**config.mk**
```make
export PLATFORM = ihp-sg13g2
export DESIGN_NAME = dm_port_arbiter
export DESIGN_NICKNAME = d
export VERILOG_FILES = /design/src/rtl/dm_arb_pkg.sv /design/src/rtl/dm_arb_starve_cnt.sv /design/src/rtl/dm_port_arbiter.sv
export SDC_FILE = /design/constraint.sdc
export NUM_CORES = 1
export LEC_CHECK = 0
export BUFFER_PORTS_ARGS = -buffer_cell sg13g2_buf_2
export CELL_PAD_IN_SITES_DETAIL_PLACEMENT = 0
export CELL_PAD_IN_SITES_GLOBAL_PLACEMENT = 1
export CORE_MARGIN = 18
export CORE_UTILIZATION = 21
export CTS_CLUSTER_DIAMETER = 30
export DETAILED_ROUTE_END_ITERATION = 7
export PLACE_DENSITY_LB_ADDON = 0.1
export SLEW_MARGIN = 20
export SYNTH_ARGS = -nofsm -noshare
export SYNTH_HDL_FRONTEND = slang
export SYNTH_HIERARCHICAL = 1
export SYNTH_SLANG_ARGS = --single-unit
```
**constraint.sdc**
```tcl
create_clock -name clk -period 1.1 [get_ports clk]
set_input_delay 0.22 -clock clk [delete_from_list [all_inputs] [get_ports clk]]
set_output_delay 0.22 -clock clk [all_outputs]
set_load 0.02 [all_outputs]
```
**src/rtl/dm_arb_pkg.sv**
```systemverilog
// Shared types and defaults for the data-memory port arbiter.
package dm_arb_pkg;

  typedef enum logic [1:0] {
    OWN_NONE = 2'b00,
    OWN_CORE = 2'b01,
    OWN_EXT  = 2'b10
  } owner_e;

  localparam int unsigned STARVE_LIMIT_DEF = 4;
  localparam int unsigned CNT_W_DEF        = 3;

endpackage

```
**src/rtl/dm_arb_starve_cnt.sv**
```systemverilog
// Saturating count of consecutive denied external cycles. Raises force_ext when
// the limit is reached, so the arbiter hands the next slot to the external side.
module dm_arb_starve_cnt
  import dm_arb_pkg::*;
#(
  parameter int unsigned STARVE_LIMIT = STARVE_LIMIT_DEF,
  parameter int unsigned CNT_W        = CNT_W_DEF
) (
  input  logic clk,
  input  logic rst_n,
  input  logic clr,
  input  logic inc,
  output logic force_ext,
  output logic starved
);

  localparam logic [CNT_W-1:0] LIMIT = CNT_W'(STARVE_LIMIT);

  logic [CNT_W-1:0] cnt_d, cnt_q;
  logic             starved_d, starved_q;

  // NOTE: every always_comb output gets a default first so no path infers a latch.
  always_comb begin
    cnt_d = cnt_q;
    if (clr) begin
      cnt_d = '0;
    end else if (inc && (cnt_q != LIMIT)) begin
      cnt_d = cnt_q + 1'b1;
    end
    starved_d = (cnt_d != '0);
  end

  // NOTE: state flops use non-blocking assignments so all registers update together.
  always_ff @(posedge clk or negedge rst_n) begin
    if (!rst_n) begin
      cnt_q     <= '0;
      starved_q <= 1'b0;
    end else begin
      cnt_q     <= cnt_d;
      starved_q <= starved_d;
    end
  end

  assign force_ext = (cnt_q == LIMIT);
  assign starved   = starved_q;

endmodule

```
**src/rtl/dm_port_arbiter.sv**
```systemverilog
// Shares the single data-memory port between the core (fixed priority) and an
// external host/DMA agent, and steers one-cycle read data back to its owner.
module dm_port_arbiter
  import dm_arb_pkg::*;
#(
  parameter int unsigned DMA_SIZE     = 16,
  parameter int unsigned DMD_SIZE     = 16,
  parameter int unsigned STARVE_LIMIT = STARVE_LIMIT_DEF,
  parameter int unsigned CNT_W        = CNT_W_DEF
) (
  input  logic                clk,
  input  logic                reset,
  input  logic                core_req,
  input  logic                core_wrb,
  input  logic [DMA_SIZE-1:0] core_add,
  input  logic [DMD_SIZE-1:0] core_wdt,
  output logic                core_stall,
  output logic                core_rvld,
  output logic [DMD_SIZE-1:0] core_rdt,
  input  logic                ext_req,
  input  logic                ext_wrb,
  input  logic [DMA_SIZE-1:0] ext_add,
  input  logic [DMD_SIZE-1:0] ext_wdt,
  output logic                ext_gnt,
  output logic                ext_rvld,
  output logic [DMD_SIZE-1:0] ext_rdt,
  output logic                mem_cslt,
  output logic                mem_wrb,
  output logic [DMA_SIZE-1:0] mem_add,
  output logic [DMD_SIZE-1:0] mem_wdt,
  input  logic [DMD_SIZE-1:0] mem_rdt,
  output logic                ext_starved
);

  owner_e own;
  logic   force_ext;
  logic   rd_core_d, rd_core_q;
  logic   rd_ext_d, rd_ext_q;

  dm_arb_starve_cnt #(
    .STARVE_LIMIT (STARVE_LIMIT),
    .CNT_W        (CNT_W)
  ) u_starve_cnt (
    .clk       (clk),
    .rst_n     (reset),
    .clr       (ext_gnt || !ext_req),
    .inc       (ext_req && !ext_gnt),
    .force_ext (force_ext),
    .starved   (ext_starved)
  );

  // Grant is resolved in the same cycle; everything stays quiet while reset is held.
  always_comb begin
    own = OWN_NONE;
    if (reset) begin
      unique case ({core_req, ext_req})
        2'b10:   own = OWN_CORE;
        2'b01:   own = OWN_EXT;
        2'b11:   own = force_ext ? OWN_EXT : OWN_CORE;
        default: own = OWN_NONE;
      endcase
    end
  end

  always_comb begin
    mem_cslt   = 1'b0;
    mem_wrb    = 1'b0;
    mem_add    = '0;
    mem_wdt    = '0;
    ext_gnt    = 1'b0;
    core_stall = 1'b0;
    unique case (own)
      OWN_CORE: begin
        mem_cslt = 1'b1;
        mem_wrb  = core_wrb;
        mem_add  = core_add;
        mem_wdt  = core_wdt;
      end
      OWN_EXT: begin
        mem_cslt   = 1'b1;
        mem_wrb    = ext_wrb;
        mem_add    = ext_add;
        mem_wdt    = ext_wdt;
        ext_gnt    = 1'b1;
        core_stall = core_req;
      end
      default: ;
    endcase
  end

  // Remember who owns the read launched this cycle so next cycle's data goes back to them.
  always_comb begin
    rd_core_d = (own == OWN_CORE) && !core_wrb;
    rd_ext_d  = (own == OWN_EXT)  && !ext_wrb;
  end

  always_ff @(posedge clk or negedge reset) begin
    if (!reset) begin
      rd_core_q <= 1'b0;
      rd_ext_q  <= 1'b0;
    end else begin
      rd_core_q <= rd_core_d;
      rd_ext_q  <= rd_ext_d;
    end
  end

  assign core_rvld = rd_core_q;
  assign ext_rvld  = rd_ext_q;
  assign core_rdt  = rd_core_q ? mem_rdt : '0;
  assign ext_rdt   = rd_ext_q  ? mem_rdt : '0;

endmodule

```
==> results.cfg, run 1 <==
[placed_design]
gp_congestion = 0.572
dp.cells = 364
place_hpwl_um = 8190
port_buffers = 156

[global_routing]
grt_pass1_wl_um = 14000
grt_max_degree = 9
grt_usage_pct = 6.81
grt.overflow.total = 0
antenna_found_initial = 0
grt_pass1_vias = 1988

[clocking]
clock-root-buffer = buf_4
htreeDepth = 1
clkLatencyLatePin_ns = 0.16
clk_transition_reported_paths_ns = 0.03
cts.sinks = 6
cts_buffer_depth = 2
numCtsBuffers = 3
cts_tree = built
cts_hold_buf = 0

[synth]
yosysWarningCount = 4
synthesis.nets = 273
yosysTopAreaCellShare_pct = 28.8
yosys.area.top_type = nand3_1
syn_inst = 187
synthDistinctLibCells = 23
ys_seq_elements = 6
ys.flop_type = dfrbpq_1
yosysMostFrequentCell = nand3_1
syn_area_sq_um = 2110
netlist_top_cells_area = nand3_1 29%, a21oi_1 15%, and2_1 14%
synth_common_cells = 67 x nand3_1, 34 x a21oi_1, 33 x and2_1
synth.yosys.seq_area_share_pct = 13.9
avgSynthCellArea_sq_um = 11.3

[floorplan]
io_pins = 157
core_sq_um = 9810
num_rows = 26
tap_cells = 0
dieWidth_um = 136
die_y_um = 136
die_area_sq_um = 18600
initial_utilization_pct = 21.5

[critical_path]
timing.rr.end = u_starve_cnt/starved
arrival_ns = 1.08
cp.required_ns = 0.88
reg2reg_depth = 10
rr_startpoint = u_starve_cnt/cnt_q[2]
cp-start-kind = register
cp-end-kind = primary output
crit_end = mem_wdt[4]
cp-startpoint = u_starve_cnt/cnt_q[2]
worstPathMaxFanout = 6
reg2reg_setup_slack_ns = 0.01
critPathKind = register to primary output

[route]
drt-total-wl_um = 9830
wire_per_inst_um = 25.9
initialDrtViolationCount = 82
wl_metal3_um = 3810
drt-metal2-wl_um = 5850
viasPerCell = 4.98
dr.pass1.iters = 4
postRouteAntennaNets = 0
wl_metal4_um = 166
vias = 1894
drc = 0

[sta]
drv_fanout = 0
clock-skew-final_ns = 0.00302
finalHoldViolations = 0
fin_crit_ns = 1.30
setup_viol = 35
report.final.slew_viol_count = 0
worst_pin_slew_ns = 0.232
setup_slack_ns = -0.197
fmax_ghz = 0.771
rsz0062_at_grt = yes
post-route-period-util_pct = 118
maxSlewHeadroom_pct = 90.8

[power_and_ir_drop]
p_sw_uw = 305
pwr-share-clk_pct = 14.5
power.density_nw_per_um2 = 223
comb_power_share_pct = 55.5
p_sw_share_pct = 29.7
power.leakage_uw = 0.370
p_seq_share_pct = 30.0
ir_worst_vdd_mv = 2.98
p_int_uw = 722

[flow_run]
max-cap-violations = 0

[status]
status = finished with violations
violations = negative setup slack

[layout]
multi_input_area_sq_um = 1650
fill_cells = 638
layout-drive-gt1-share_pct = 60.8
syn2layout_area_growth_pct = 118
register_area_sq_um = 296
final_util_pct = 46.9
final_nets = 468
diodes = 0
fin_cells = 380

[worst_hold_path]
holdCritPathClass = input pin to register
## logic make-up after synthesis
group | synth area share [%]
AND/OR/NAND/NOR | 51.2
flip-flops | 13.9
AO/OA/AOI/OAI | 15.5
XOR/XNOR | 1.37
buffers and inverters | 18.0
## registers in the layout, indices dropped and copies added (netlist names)
name and count:
u_starve_cnt/cnt_q 3, core_rvld 1, u_starve_cnt/starved 1, ext_rvld 1
## worst max-delay path, cell delays in order, from the launching register on
cell and delay, ns:
dfrbpq_1 0.18, inv_2 0.03, nor3_2 0.08, nand2b_2 0.15, buf_8 0.10, buf_16 0.07
nand3_1 0.10, a21oi_2 0.11, buf_8 0.10
## per-stage QoR
stage	total power (uW)	setup WS [ns]	hold slack (ns)	instance area [sq um]	TNS (ns)
6_report	1030	-0.197	0.193	4600	-5.49
5_1_grt	1090	-0.301	0.187	4600	-9.15
4_1_cts	1010	-0.227	0.187	4440	-7.14
3_5_place_dp	755	-0.155	0.351	3820	-3.83
3_3_place_gp	759	-0.119	0.355	3820	-3.25
2_1_floorplan	548	0.0178	0.276	2270	0
## worst min-delay path by stage
| stage | startpoint | endpoint | slack (ns) | cells past startpoint |
|---|---|---|---|---|
| after floorplan | ext_wrb | ext_rvld | 0.28 | 1 |
| after detailed placement | core_wrb | core_rvld | 0.35 | 2 |
| after global placement | ext_wrb | ext_rvld | 0.35 | 2 |
| after CTS | core_wrb | core_rvld | 0.19 | 2 |
| after global routing | ext_wrb | ext_rvld | 0.19 | 2 |
| final | core_wrb | core_rvld | 0.19 | 2 |
## timing repair
action                                  CTS  global route
resized for setup                        42            15
pin swaps                                64            26
setup buffers                             7             8
cloned                                    0             0
endpoints found under the setup margin   38            39
## cell type report
cell class | instances | area share, %
Multi-Input combinational cell | 157 | 35.8
Sequential cell | 6 | 6.42
Timing Repair Buffer | 210 | 56.3
Clock buffer | 3 | 0.946
Inverter | 4 | 0.552
## cell usage in the layout (no fill, tap or decap), types with 2 or more instances in the layout
cell,instances
a21oi_1,5
dfrbpq_1,5
nand2_1,2
nor2_2,2
nor3_2,4
buf_16,2
a21oi_2,29
buf_2,133
nor2_1,2
nand2_2,4
o21ai_1,2
buf_1,28
and2_1,32
inv_2,2
buf_4,5
nand3_1,67
buf_8,45
inv_1,2
## power groups by stage
stage | logic (uW) | clock network, uW | registers [uW]
5_1_grt | 611 | 166 | 309
2_1_floorplan | 233 | 0 | 315
6_report | 570 | 149 | 309
3_3_place_gp | 448 | 0 | 311
3_5_place_dp | 445 | 0 | 311
4_1_cts | 549 | 153 | 308
## routing by layer
metal   up-vias  GRT usage, %  share of wire, %
Metal2      828          18.7                60
Metal4        0             0               1.7
Metal3       22          9.65                39
Metal5        -             0                 0
Metal1     1044             -                 -
No activity file was read; power rests on OpenSTA's default activity.
==> run 2: changes to the inputs <==
CTS_BUF_LIST = sg13g2_buf_16   (was default)
clock period = 1 ns   (was 1.1 ns; I/O delays follow)
==> results.cfg, run 2 (same netlist as run 1, synthesis figures left out) <==
[layout]
top_register = u_starve_cnt/cnt_q
syn2layout_area_growth_pct = 92.4
layout-drive-gt1-share_pct = 59.2
final_common_cell = buf_2
diodes = 0
final_util_pct = 41.4
final_cell_mix = 169 x buf_2, 67 x nand3_1, 32 x and2_1
final_nets = 467
largest_reg_flops = 3
stdcell_area_sq_um = 4070

[sta]
worst_pin_slew_ns = 0.175
tns_ns = -6.64
report.final.slew_viol_count = 0
post-route-period-util_pct = 120
setup_viol = 39
setup_slack_ns = -0.200
fin_crit_ns = 1.20
rsz0062_at_grt = yes
whs_ns = 0.211
fmax_ghz = 0.834
maxSlewHeadroom_pct = 93.0
drv_fanout = 0
clock-skew-final_ns = 0.000913
finalHoldViolations = 0

[clocking]
cts_tree = built
clkLatencyLatePin_ns = 0.12
clk_transition_reported_paths_ns = 0.02
cts.sinks = 6
clock-root-buffer = buf_16
htreeDepth = 1
numCtsBuffers = 3
cts_hold_buf = 0
cts_buffer_depth = 2

[route]
initialDrtViolationCount = 97
drt-metal2-wl_um = 5870
vias = 1924
drt-total-wl_um = 9780
wl_metal4_um = 34
drc = 0
wl_metal3_um = 3870
wire_per_inst_um = 25.7
viasPerCell = 5.06
postRouteAntennaNets = 0
dr.pass1.iters = 4

[critical_path]
arrival_ns = 1.00
worstPathMaxFanout = 8
worstPathCellList = inv_2 -> nor3_2 -> nand2b_2 -> buf_4 -> nand3_1 -> a21oi_1 -> buf_2
cp-start-kind = register
critPathKind = register to primary output
cp_top_family = simple AND/OR/NAND/NOR gates
cpMaxStageDelayCell = dfrbpq_1
cp-end-kind = primary output
cp.required_ns = 0.80
path_buf_inv = 3
cp_slowest_stage_delay_ns = 0.18

[placed_design]
dpl_cell_area_sq_um = 3810
place_hpwl_um = 8460
port_buffers = 156
gp_congestion = 0.567

[floorplan]
num_rows = 26
tap_cells = 0
die_y_um = 136
initial_utilization_pct = 21.5
die_area_sq_um = 18600
dieWidth_um = 136
io_pins = 157
core_sq_um = 9810

[status]
violations = negative setup slack
status = finished with violations

[flow_run]
max-cap-violations = 0

[power_and_ir_drop]
power.density_nw_per_um2 = 341
finalPower_uw = 1380
power.leakage_uw = 0.387
ir_worst_vdd_mv = 13.9

[global_routing]
grt_usage_pct = 6.76
grt_max_degree = 9
grt.overflow.total = 0
antenna_found_initial = 0
grt_pass1_vias = 2002
grt_pass1_wl_um = 14100

[worst_hold_path]
holdCritPathClass = input pin to register
==> run 2: cell count changes in the layout (fill, tap and decap cells not counted), sizes merged <==
cell	before	now
buf	213	212
inv	4	5
==> run 2: timing repair <==
item                                    in CTS  in global routing
endpoints found under the setup margin      39                 39
setup buffers                                3                  4
gates resized for setup                      4                  4
pin swaps                                    3                  5
gates cloned                                 0                  0
endpoints found under the hold margin        0                  0
==> run 2: cell type report <==
| class | count | area (sq um) |
|---|---|---|
| clock inverters | 1 | 5.44 |
| flip-flops and latches | 6 | 298 |
| repair buffers | 209 | 1970 |
| multi-input cells | 157 | 1630 |
| clock buffers | 3 | 136 |
| inverters | 4 | 25.4 |
| fillers | 670 | 5750 |
==> run 2: metrics by stage <==
stage | std cells | setup slack (ns)
3_5_place_dp | 370 | -0.103
2_1_floorplan | 187 | -0.000378
6_report | 380 | -0.200
5_1_grt | 380 | -0.295
4_1_cts | 377 | -0.216
3_3_place_gp | 370 | -0.0753
==> run 2: worst paths after layout <==
path / from / end / slack (ns) / cells past startpoint
setup / recovery: u_starve_cnt/cnt_q[2] / mem_add[14] / -0.20 / 7
hold / removal: core_wrb / core_rvld / 0.21 / 2
setup reg to reg: u_starve_cnt/cnt_q[2] / u_starve_cnt/starved / -0.12 / 9
hold reg to reg: u_starve_cnt/cnt_q[0] / u_starve_cnt/cnt_q[0] / 0.45 / 3
max in group asynchronous: reset / u_starve_cnt/starved / 0.48 / 2
min in group asynchronous: reset / ext_rvld / 0.49 / 2
==> run 2: report_power, final <==
part	total [uW]	switching [uW]	internal (uW)
Clock	537	98.3	438
Combinational	506	259	247
Sequential	342	3.90	338
Total	1380	362	1020
==> run 2: routing by layer <==
layer   vias to the layer above  global-route usage, %  part of all wire, %
Metal5                        -                      0                0.051
Metal4                        2                      0                 0.35
Metal3                       11                   9.58                   40
Metal2                      870                   18.6                   60
Metal1                     1041                      -                    -
==> run 3: changes to the inputs <==
SKIP_CTS_REPAIR_TIMING = 1   (was default)
SLEW_MARGIN = 25   (was 20)
==> results.cfg, run 3 (same netlist as run 1, synthesis figures left out) <==
[status]
status = finished with violations
violations = negative setup slack

[sta]
worst_pin_slew_ns = 0.189
post-route-period-util_pct = 125
fin_crit_ns = 1.25
maxSlewHeadroom_pct = 92.5
whs_ns = 0.213
setup_slack_ns = -0.250
setup_viol = 39
finalHoldViolations = 0
report.final.slew_viol_count = 0
fmax_ghz = 0.800
rsz0062_at_grt = yes
drv_fanout = 0
clock-skew-final_ns = 0.000944

[route]
viasPerCell = 5.08
drc = 0
postRouteAntennaNets = 0
dr.pass1.iters = 4
vias = 1970
wire_per_inst_um = 25.5
initialDrtViolationCount = 102
drt-total-wl_um = 9890

[critical_path]
crit_end = mem_add[1]
worstPathMaxFanout = 6
reg2reg_depth = 10
cp_common_cell = buf_8
cp-end-kind = primary output
timing.rr.end = u_starve_cnt/starved
arrival_ns = 1.05
cp-startpoint = u_starve_cnt/cnt_q[2]
cpMaxStageDelayCell = dfrbpq_2
worstPathCellList = inv_2 -> nor3_2 -> nand2b_2 -> buf_8 -> buf_8 -> nand3_1 -> a21oi_2 -> buf_8
reg2reg_setup_slack_ns = -0.20
rr_startpoint = u_starve_cnt/cnt_q[2]
cp_slowest_stage_delay_ns = 0.18
cp.required_ns = 0.80
cp-start-kind = register
critPathKind = register to primary output

[clocking]
clock-root-buffer = buf_16
clkLatencyLatePin_ns = 0.12
cts.sinks = 6
htreeDepth = 1
numCtsBuffers = 3
clk_transition_reported_paths_ns = 0.02
cts_tree = built
cts_buffer_depth = 2

[placed_design]
place_hpwl_um = 8460
gp_congestion = 0.567
port_buffers = 156
pre_cts_slack_ns = -0.103

[floorplan]
initial_utilization_pct = 21.5
io_pins = 157
num_rows = 26
die_area_sq_um = 18600
tap_cells = 0
dieWidth_um = 136
die_y_um = 136
core_sq_um = 9810

[layout]
final_nets = 475
final_cell_mix = 149 x buf_2, 67 x nand3_1, 33 x buf_8
largest_reg_flops = 3
final_common_cell = buf_2
syn2layout_area_growth_pct = 117
diodes = 0
top_register = u_starve_cnt/cnt_q
layout-drive-gt1-share_pct = 61.1

[power_and_ir_drop]
p_sw_share_pct = 25.6
p_sw_uw = 378
p_seq_share_pct = 23.2
p_int_uw = 1100
ir_worst_vdd_mv = 10.6
power.leakage_uw = 0.371
power.density_nw_per_um2 = 321
comb_power_share_pct = 40.4
pwr-share-clk_pct = 36.4

[flow_run]
max-cap-violations = 0

[global_routing]
antenna_found_initial = 0
grt_pass1_wl_um = 14000
grt_pass1_vias = 2006
grt_max_degree = 9
grt.overflow.total = 0
grt_usage_pct = 6.72

[worst_hold_path]
holdCritPathClass = input pin to register
==> run 3: through the flow <==
step	std cells	TNS (ns)	power (uW)	util, %	cell area (sq um)
4_1_cts	374	-7.45	1380	40.3	3950
3_5_place_dp	370	-2.98	836	38.8	3810
3_3_place_gp	370	-1.98	836	38.8	3810
6_report	388	-8.56	1470	46.8	4590
2_1_floorplan	187	-0.000378	606	-	2280
5_1_grt	388	-11.09	1540	46.8	4590
==> run 3: power by group through the flow <==
stage	sequential (uW)	combinational (uW)	clock (uW)
after floorplan	349	257	0
after global placement	344	492	0
after detailed placement	344	492	0
after CTS	342	494	543
after global routing	343	639	557
final	342	595	537
==> run 3: worst min path at each step <==
stage	startpoint	to	slack, ns	cells past startpoint
after global routing	core_wrb	core_rvld	0.22	2
after floorplan	ext_wrb	ext_rvld	0.26	1
after CTS	core_wrb	core_rvld	0.21	2
final	core_wrb	core_rvld	0.21	2
after global placement	core_wrb	core_rvld	0.33	2
after detailed placement	core_wrb	core_rvld	0.33	2
==> run 3: per-layer routing <==
| metal | track usage, % | vias up | part of all wire [%] | wire (um) |
|---|---|---|---|---|
| Metal2 | 18.2 | 890 | 59 | 5830 |
| Metal5 | 0 | - | 0.051 | 5 |
| Metal1 | - | 1060 | - | - |
| Metal3 | 9.67 | 18 | 40 | 3950 |
| Metal4 | 0 | 2 | 1.1 | 105 |
==> run 3: cell type report <==
type	count	area (sq um)
Fill cell	623	5220
Timing Repair Buffer	217	2480
Multi-Input combinational cell	157	1650
Sequential cell	6	299
Clock buffer	3	136
Inverter	4	25.4
Clock inverter	1	5.44
==> run 3: worst max-delay path, delay by kind of cell (launching register included) <==
kind	cells	cell delay (ns)
buf+inv	4	0.29
compound gates	1	0.10
simple gates	3	0.35
flops	1	0.18
